$ cat config.mk
export PLATFORM = ihp-sg13g2
export DESIGN_NAME = onehot_grant_decoder
export DESIGN_NICKNAME = d
export VERILOG_FILES = /design/src/rtl/onehot_grant_decoder.sv
export SDC_FILE = /design/constraint.sdc
export NUM_CORES = 1
export LEC_CHECK = 0
export BUFFER_PORTS_ARGS = -buffer_cell sg13g2_buf_4
export CAP_MARGIN = 20
export CORE_AREA = 35 35 98 101
export DETAILED_ROUTE_END_ITERATION = 10
export DIE_AREA = 0 0 133 136
export SLEW_MARGIN = 20
export SYNTH_ARGS = -nofsm -noshare
export SYNTH_HDL_FRONTEND = slang
export SYNTH_SLANG_ARGS = --single-unit
$ cat constraint.sdc
create_clock -name clk -period 2 [get_ports clk]
set_clock_uncertainty 0.05 [all_clocks]
set_input_delay 0.4 -clock clk [delete_from_list [all_inputs] [get_ports clk]]
set_output_delay 0.4 -clock clk [all_outputs]
set_load 0.1 [all_outputs]
$ cat src/rtl/onehot_grant_decoder.sv
// onehot_grant_decoder
//   Turns an encoded winner index into a registered one-hot grant and holds it
//   until the granted agent acknowledges on its done line or the hold timer
//   runs out. Each grant is followed by one dead cycle before the next accept.
//
// Ports
//   clk          rising-edge clock
//   rst_n        asynchronous active-low reset
//   in_idx       encoded index (sampled only on in_valid & in_ready)
//   in_valid     in_idx is meaningful
//   in_ready     decoder can accept; transfer = in_valid & in_ready
//   grant        one-hot grant, registered
//   done         per-line acknowledge; only the line currently granted is used
//   busy         high in any state other than IDLE
//   timeout_err  one-cycle pulse when a grant is dropped by the hold timer
//   bad_idx      one-cycle pulse when an out-of-range index was offered
//   hold_cnt     cycles the current grant has been held (0 on first cycle)
//
// Handshake: an input transfer happens on a rising edge where in_valid and
// in_ready are both high. in_ready depends only on the state register, never
// on in_valid, so upstream may hold in_valid high as long as it likes.

module onehot_grant_decoder #(
    parameter int N       = 4,
    parameter int IDXW    = $clog2(N),
    parameter int TIMEOUT = 16,
    parameter int CNTW    = $clog2(TIMEOUT + 1)
) (
    input  logic            clk,
    input  logic            rst_n,
    input  logic [IDXW-1:0] in_idx,
    input  logic            in_valid,
    output logic            in_ready,
    output logic [N-1:0]    grant,
    input  logic [N-1:0]    done,
    output logic            busy,
    output logic            timeout_err,
    output logic            bad_idx,
    output logic [CNTW-1:0] hold_cnt
);

    typedef enum logic [1:0] {
        IDLE    = 2'd0,
        GRANT   = 2'd1,
        RELEASE = 2'd2
    } state_t;

    localparam logic [IDXW:0]   N_EXT     = (IDXW + 1)'(N);
    localparam logic [CNTW-1:0] CNT_LAST  = CNTW'(TIMEOUT - 1);
    localparam logic [CNTW-1:0] CNT_SAT   = CNTW'(TIMEOUT);

    state_t          state, state_d;
    logic [IDXW-1:0] idx_q, idx_d;
    logic [N-1:0]    grant_d;
    logic [N-1:0]    onehot;
    logic [CNTW-1:0] cnt_d;
    logic            to_d;
    logic            bad_d;
    logic            accept;
    logic            idx_ok;
    logic            line_done;

    assign in_ready  = (state == IDLE);
    assign busy      = (state != IDLE);
    assign accept    = in_valid & in_ready;
    // Widen by one bit so the range check is meaningful when N is a power of 2.
    assign idx_ok    = ({1'b0, in_idx} < N_EXT);
    assign line_done = done[idx_q];

    always_comb begin
        onehot = '0;
        for (int i = 0; i < N; i++) begin
            onehot[i] = (in_idx == IDXW'(i));
        end
    end

    always_comb begin
        state_d = state;
        idx_d   = idx_q;
        grant_d = grant;
        cnt_d   = hold_cnt;
        to_d    = 1'b0;
        bad_d   = 1'b0;
        case (state)
            IDLE: begin
                grant_d = '0;
                cnt_d   = '0;
                if (accept) begin
                    if (idx_ok) begin
                        idx_d   = in_idx;
                        grant_d = onehot;
                        state_d = GRANT;
                    end else begin
                        // Out-of-range index is consumed without a grant.
                        bad_d = 1'b1;
                    end
                end
            end
            GRANT: begin
                // done has priority over the timer expiring in the same cycle.
                if (line_done) begin
                    grant_d = '0;
                    cnt_d   = '0;
                    state_d = RELEASE;
                end else if (hold_cnt == CNT_LAST) begin
                    grant_d = '0;
                    cnt_d   = '0;
                    to_d    = 1'b1;
                    state_d = RELEASE;
                end else if (hold_cnt != CNT_SAT) begin
                    cnt_d = hold_cnt + 1'b1;
                end
            end
            RELEASE: begin
                grant_d = '0;
                cnt_d   = '0;
                state_d = IDLE;
            end
            default: begin
                grant_d = '0;
                cnt_d   = '0;
                state_d = IDLE;
            end
        endcase
    end

    always_ff @(posedge clk or negedge rst_n) begin
        if (!rst_n) begin
            state       <= IDLE;
            idx_q       <= '0;
            grant       <= '0;
            hold_cnt    <= '0;
            timeout_err <= 1'b0;
            bad_idx     <= 1'b0;
        end else begin
            state       <= state_d;
            idx_q       <= idx_d;
            grant       <= grant_d;
            hold_cnt    <= cnt_d;
            timeout_err <= to_d;
            bad_idx     <= bad_d;
        end
    end

endmodule

=== Yosys cells after proc, flatten, opt, wreduce, memory -nomap -nowiden ===
Index checks and enable logic that the tools add are counted.

* Memories kept: 0
* Latch bits: 0
* Output and inout bits: 13
* Register bits after elaboration: 14
* Input bits: 9
* Bits in read-only memories: 0
* RAM bits: 0

* Magnitude comparators: 1
* Reductions and logical operators: 5
* Add/subtract/negate cells: 1
* Equal/unequal tests: 9
* Bitwise gates (word level): 1
* $mul: 0
* Shift-type cells: 0
* Mux-type cells: 17
* Div/mod/pow operators: 0

{| class="wikitable"
|+ Operators by type and width
! cell !! count
|-
| $mux W5 || 4
|-
| $mux W4 || 3
|-
| $pmux W4 S2 || 1
|-
| $mux W2 || 3
|-
| $add A5 B1 Y5 const B || 1
|-
| $eq A5 B4 Y1 const B || 1
|-
| $ne A5 B5 Y1 const B || 1
|-
| $eq A2 B1 Y1 const B || 2
|-
| $eq A2 B2 Y1 const B || 2
|-
| $logic_not A2 Y1 || 2
|-
| $mux W1 || 4
|-
| $ne A4 B4 Y1 const B || 1
|-
| $pmux W2 S2 || 1
|-
| $reduce_and A2 Y1 || 2
|-
| $lt A2 B3 Y1 const B || 1
|-
| $ne A3 B3 Y1 const B || 1
|-
| $bmux W1 S2 || 1
|-
| $ne A2 B1 Y1 const B || 1
|-
| $reduce_bool A2 Y1 || 1
|-
| $and A1 B1 Y1 || 1
|}

=== Longest topological paths before layout ===
Gate-level depths: netlist of run 1.

* Depth in word-level cells: 5
* Gate-level depth with buffers: 5
* Gate-level depth less buffers: 4

=== Worst setup path after synthesis of run 1 ===
No wires, ideal clock.

* Path type: flip-flop to output port
* From: reg state[0]
* To: out busy
* Path slack: 522 ps
* Data arrival time: 1028 ps
* Data required time: 1550 ps
* Cell stages (with the launch flop): 3
* Path buffers: 0
* Cell sequence: dfrbpq_1 > nor2_2 > inv_1

* Longest elaborated chain between the ends: 1

{| class="wikitable"
|+ Ends and longest elaborated chain
! element !! RTL line !! RTL
|-
| from (decl) || 52 || <nowiki>state_t state, state_d;</nowiki>
|-
| from (signal assigned) || 136 || <nowiki>state <= state_d;</nowiki>
|-
| $reduce_bool A2 Y1 || 64 || <nowiki>assign busy = (state != IDLE);</nowiki>
|-
| to (decl) || 36 || <nowiki>output logic busy,</nowiki>
|}

Every way passes these cells.

=== Worst setup path after layout of run 1 ===
* From: reg state[0]
* To: out in_ready

* Longest elaborated chain between the ends: 1

{| class="wikitable"
|+ Ends and longest elaborated chain
! element !! RTL line !! RTL
|-
| $logic_not A2 Y1 || 63 || <nowiki>assign in_ready = (state == IDLE);</nowiki>
|-
| to (decl) || 33 || <nowiki>output logic in_ready,</nowiki>
|}

Every way passes these cells.

==> flow_summary.yaml, run 1 <==
pwr:
  leakage_nw: 150.5
  totalPowerFinal_mw: 1.001
  power_density_nw_per_um2: 667.9
  max-vdd-ir-drop_uv: 2132
grt:
  antenna_found_initial: 0
  overflow: 0
  grt_start_max_net_pins: 9
  grt_util_all_layers_pct: 1.954
  grt_pass1_vias: 520
  grt_pass1_wl_mm: 3.628
yosys:
  synth.avg_cell_area_um2: 19.17
  syn_inst: 62
  yosysUniqueCellTypes: 20
  yosysWarnings: 1
  ys_seq_area_share_pct: 57.71
  syn_area_um2: 1188
  ys_ff_latch: 14
  synth.net_count: 71
final_layout:
  utilization_pct: 39.41
  diodes: 0
  final_nets: 96
  final_area_um2: 1499
  layout-drive-gt1-share_pct: 32.94
  area_delta_synth_final_pct: 26.11
sta:
  grt_setup_unrepaired: "no"
  slew-limit-headroom_pct: 87.93
  hold_viol: 0
  drv_fanout: 0
  finalCriticalPeriod_ns: 1.143
  min_period_over_period_pct: 57.14
  drv_slew: 0
  fmax_mhz: 875.1
  hold_ws_ns: 0.2783
  tightestPinTransition_ns: 0.3025
  fin_setup_tns_ns: 0
  setup_viol_count_final: 0
floorplan:
  die_x_um: 133
  std_cell_rows: 16
  die_area_um2: 18090
  start_util_pct: 31.25
  fp.dieH_um: 136
  io_pins: 22
  fp.coreArea_um2: 3803
  nWellTaps: 0
clock_network:
  cts_setup_buffers: 0
  clk_pin_slew_ns: 0.07
  cts.sinks: 14
  clkLatencyLatePin_ns: 0.17
  cts_resized: 0
  root_buffer: "buf_2"
  clockBufferDepth: 2
  h-tree-depth: 1
  cts_buffers: 3
  tritoncts: "done"
  cts_hold_buf: 0
critical_path:
  crit_path_end_kind: "primary output"
  crit_buf_inv: 1
  arrival_ns: 0.69
  cp_top_family: "flip-flops"
  cp_max_fo: 5
  path_cells: "nor2_2 -> buf_4"
  cp_slowest_cell: "dfrbpq_1"
  worstSetupPathType: "reg2out"
  critPathRequiredTime_ns: 1.55
  crit_path_start_kind: "register"
  cpPeakStageDelay_ns: 0.20
route:
  ant_nets: 0
  via_per_inst: 5.588
  drc: 0
  totalWireLength_mm: 2.478
  dr.pass1.iters: 2
  via_count: 475
  avgRoutedWirePerCell_um: 29.15
  drt_iter0_drc: 28
min_path:
  hold_path.class: "reg2reg"
run_status:
  status: "finished clean"
placement:
  io_buffer_count: 20
  place_congestion: 0.4781
  hpwlAfterDp_mm: 2.132
  place_area_um2: 1471
flow_run:
  maxCapViolCount: 0
cell families after synthesis:
| logic type | after synthesis | synth area share [%] |
|---|---|---|
| compound gates | 9 | 6.870 |
| buf+inv | 6 | 3.664 |
| mux | 5 | 7.634 |
| other cells | 1 | 0.6107 |
| xor+xnor | 3 | 3.664 |
| simple gates | 24 | 19.85 |
| flops | 14 | 57.71 |
worst reg2reg max path: stages, from the launching register on:
cell and delay [ns]:
dfrbpq_1 0.22, mux2_1 0.16, nor3_2 0.04, nor2_1 0.19
buf_1 0.20, o21ai_1 0.09
cell usage after synthesis:
cell type,instances,area share [%]
dfrbpq_1,14,58
xor2_1,2,2.4
nor3_1,1,0.76
or3_1,2,2.1
nand4_1,3,2.7
nor4_1,1,0.92
nor3_2,2,2.7
mux2_1,5,7.6
buf_1,1,0.61
tielo,1,0.61
o21ai_1,9,6.9
inv_1,4,1.8
nand2b_1,1,0.76
nor2_2,2,1.8
xnor2_1,1,1.2
nand2_1,3,1.8
nor2b_2,1,1.1
buf_4,1,1.2
nand3_1,1,0.76
nor2_1,7,4.3
power by group:
part | internal (mW) | switching [mW] | total, mW
Sequential | 0.466 | 0.0362 | 0.503
Clock | 0.0302 | 0.0511 | 0.0814
Combinational | 0.129 | 0.288 | 0.417
placed cells by master, fill, tap and decap left out:
| cell type | synthesis | routed |
|---|---|---|
| inv_1 | 4 | 4 |
| nor2_1 | 7 | 7 |
| nor2b_2 | 1 | 1 |
| or3_1 | 2 | 2 |
| nor2_2 | 2 | 2 |
| xor2_1 | 2 | 2 |
| nand4_1 | 3 | 3 |
| mux2_1 | 5 | 5 |
| nor4_1 | 1 | 1 |
| dfrbpq_1 | 14 | 14 |
| nor3_2 | 2 | 2 |
| nand2_1 | 3 | 3 |
| o21ai_1 | 9 | 9 |
| nor3_1 | 1 | 1 |
| tielo | 1 | 1 |
| buf_2 | 0 | 3 |
| buf_1 | 1 | 2 |
| xnor2_1 | 1 | 1 |
| nand3_1 | 1 | 1 |
| buf_4 | 1 | 20 |
| nand2b_1 | 1 | 1 |
state kept, by name (all words and copies together), names as in the netlist:
register	flops
hold_cnt	5
grant	4
timeout_err	1
idx_q	2
state	2
path summary, 6_finish.rpt:
| path | slack (ns) | endpoint | cells past startpoint | from |
|---|---|---|---|---|
| max | 0.86 | in_ready | 2 | state[0] |
| min | 0.28 | grant[2] | 2 | grant[2] |
| max reg2reg | 0.93 | grant[2] | 5 | idx_q[1] |
| min reg2reg | 0.28 | grant[2] | 2 | grant[2] |
| max in group asynchronous | 1.24 | timeout_err | 2 | rst_n |
| min in group asynchronous | 0.38 | idx_q[1] | 1 | rst_n |
stage by stage:
step	instances	setup slack, ns
CTS	85	0.8404
finish	85	0.8573
floorplan	62	0.5222
global placement	82	0.7602
detailed placement	82	0.7315
global route	85	0.8038
per-layer routing:
| metal | up-vias | wire (µm) | global-route usage (%) |
|---|---|---|---|
| Metal1 | 266 | - | - |
| Metal3 | 2 | 1042 | 3.185 |
| Metal5 | - | 0 | 0 |
| Metal4 | 0 | 23 | 0 |
| Metal2 | 207 | 1412 | 4.817 |
layout make-up:
cell class | count | area (µm²)
Fill cell | 248 | 2304
Sequential cell | 14 | 685.8
Multi-Input combinational cell | 41 | 451.8
Timing Repair Buffer | 22 | 304.8
Clock buffer | 3 | 27.22
Inverter | 4 | 21.77
Tie cell | 1 | 7.258
Note: power is estimated with default switching activity, not from simulation.
==> run 2, diff against run 1 <==
Clock period 2 ns to 1.2 ns, I/O delays scaled along.
==> flow_summary.yaml, run 2 (same netlist as run 1, synthesis figures left out) <==
sta:
  fin_setup_tns_ns: 0
  drv_fanout: 0
  finalCriticalPeriod_ns: 1.033
  fmax_mhz: 968.4
  min_period_over_period_pct: 86.06
  setup_viol_count_final: 0
  grt_setup_unrepaired: "no"
  hold_viol: 0
  tightestPinTransition_ns: 0.1821
  slew-limit-headroom_pct: 92.74
  drv_slew: 0
  fin_ws_ns: 0.1673
route:
  via_count: 504
  dr_wl_metal4_um: 36
  wl_metal2_mm: 1.298
  ant_nets: 0
  drt_iter0_drc: 20
  avgRoutedWirePerCell_um: 30.23
  dr.pass1.iters: 4
  via_per_inst: 5.793
  totalWireLength_mm: 2.630
  drc: 0
  metal3WireLength_mm: 1.295
floorplan:
  std_cell_rows: 16
  start_util_pct: 31.25
  fp.coreArea_um2: 3803
  die_x_um: 133
  nWellTaps: 0
  die_area_um2: 18090
  fp.dieH_um: 136
  io_pins: 22
placement:
  pre_cts_ws_ns: 0.1649
  io_buffer_count: 20
  place_congestion: 0.4962
  place_area_um2: 1497
  hpwlAfterDp_mm: 2.181
min_path:
  hp-start: "in_valid"
  hold_path.class: "in2reg"
final_layout:
  final_area_um2: 1531
  nFillCells: 249
  largest_registers: "hold_cnt (5), grant (4)"
  final_nets: 97
  multiInputGateArea_um2: 451.8
  largest_reg_flops: 5
  final_cell_mix: "buf_4, dfrbpq_1, o21ai_1, nor2_1, mux2_1"
  final_common_cell: "buf_4"
  largest-register: "hold_cnt"
  area_delta_synth_final_pct: 28.85
  layout-drive-gt1-share_pct: 40.23
  diodes: 0
  seq_area_um2: 693.1
grt:
  grt_start_max_net_pins: 9
  grt_pass1_vias: 534
  antenna_found_initial: 0
  grt_util_all_layers_pct: 2.098
  overflow: 0
  grt_pass1_wl_mm: 3.916
clock_network:
  cts.sinks: 14
  clkLatencyLatePin_ns: 0.18
  h-tree-depth: 1
  cts_setup_buffers: 0
  cts_buffers: 3
  clockBufferDepth: 2
  tritoncts: "done"
  cts_hold_buf: 0
  cts_resized: 0
  root_buffer: "buf_2"
  clk_pin_slew_ns: 0.08
critical_path:
  worstSetupPathType: "reg2out"
  crit_path_end_kind: "primary output"
  arrival_ns: 0.74
  path_cells: "nor2_2 -> buf_4"
  cp-startpoint: "state[0]"
  cpPeakStageDelay_ns: 0.21
  r2r_start: "idx_q[1]"
  critPathRequiredTime_ns: 0.91
  reg2reg_slack_ns: 0.21
  cp_max_fo: 5
  crit_path_start_kind: "register"
  cp_slowest_cell: "dfrbpq_1"
flow_run:
  maxCapViolCount: 0
run_status:
  status: "finished clean"
pwr:
  power_density_nw_per_um2: 1116
  totalPowerFinal_mw: 1.709
  leakage_nw: 149.4
  max-vdd-ir-drop_uv: 3259
==> run 2: worst paths after layout <==
check,to,cells past startpoint
max in group asynchronous,state[1],2
min in group asynchronous,hold_cnt[1],1
hold reg to reg,hold_cnt[0],1
hold / removal,grant[3],3
setup reg to reg,grant[2],5
setup / recovery,in_ready,2
==> run 2: metrics by stage <==
stage | util, % | hold WS (ns) | std cells
after floorplan | - | 0.2577 | 62
final | 40.27 | 0.1739 | 87
after global routing | 40.27 | 0.1642 | 87
after global placement | 39.36 | 0.2476 | 83
after CTS | 40.27 | 0.1679 | 87
after detailed placement | 39.36 | 0.2509 | 83
==> run 2: area by class of cell <==
cell class	count	share of cell area (%)
flip-flops and latches	14	45.26
multi-input cells	41	29.50
clock buffers	4	2.251
tie cells	1	0.4739
repair buffers	23	20.97
inverters	4	1.540
==> run 2: power breakdown <==
part / internal (mW) / switching, mW / total, mW
Clock: 0.0597 / 0.0971 / 0.157
Sequential: 0.781 / 0.0638 / 0.845
Combinational: 0.228 / 0.480 / 0.708
==> run 2: metal layers <==
| layer | vias up | track usage, % | share of wire [%] |
|---|---|---|---|
| Metal4 | 0 | 0 | 1.4 |
| Metal2 | 222 | 4.716 | 49 |
| Metal3 | 10 | 3.772 | 49 |
| Metal5 | - | 0 | 0 |
| Metal1 | 272 | - | - |
==> run 2: critical path, delay by kind of cell, from the launching register on <==
family,cells,cell delay (ns)
buffers and inverters,1,0.21
flip-flops,1,0.21
AND/OR/NAND/NOR,1,0.13
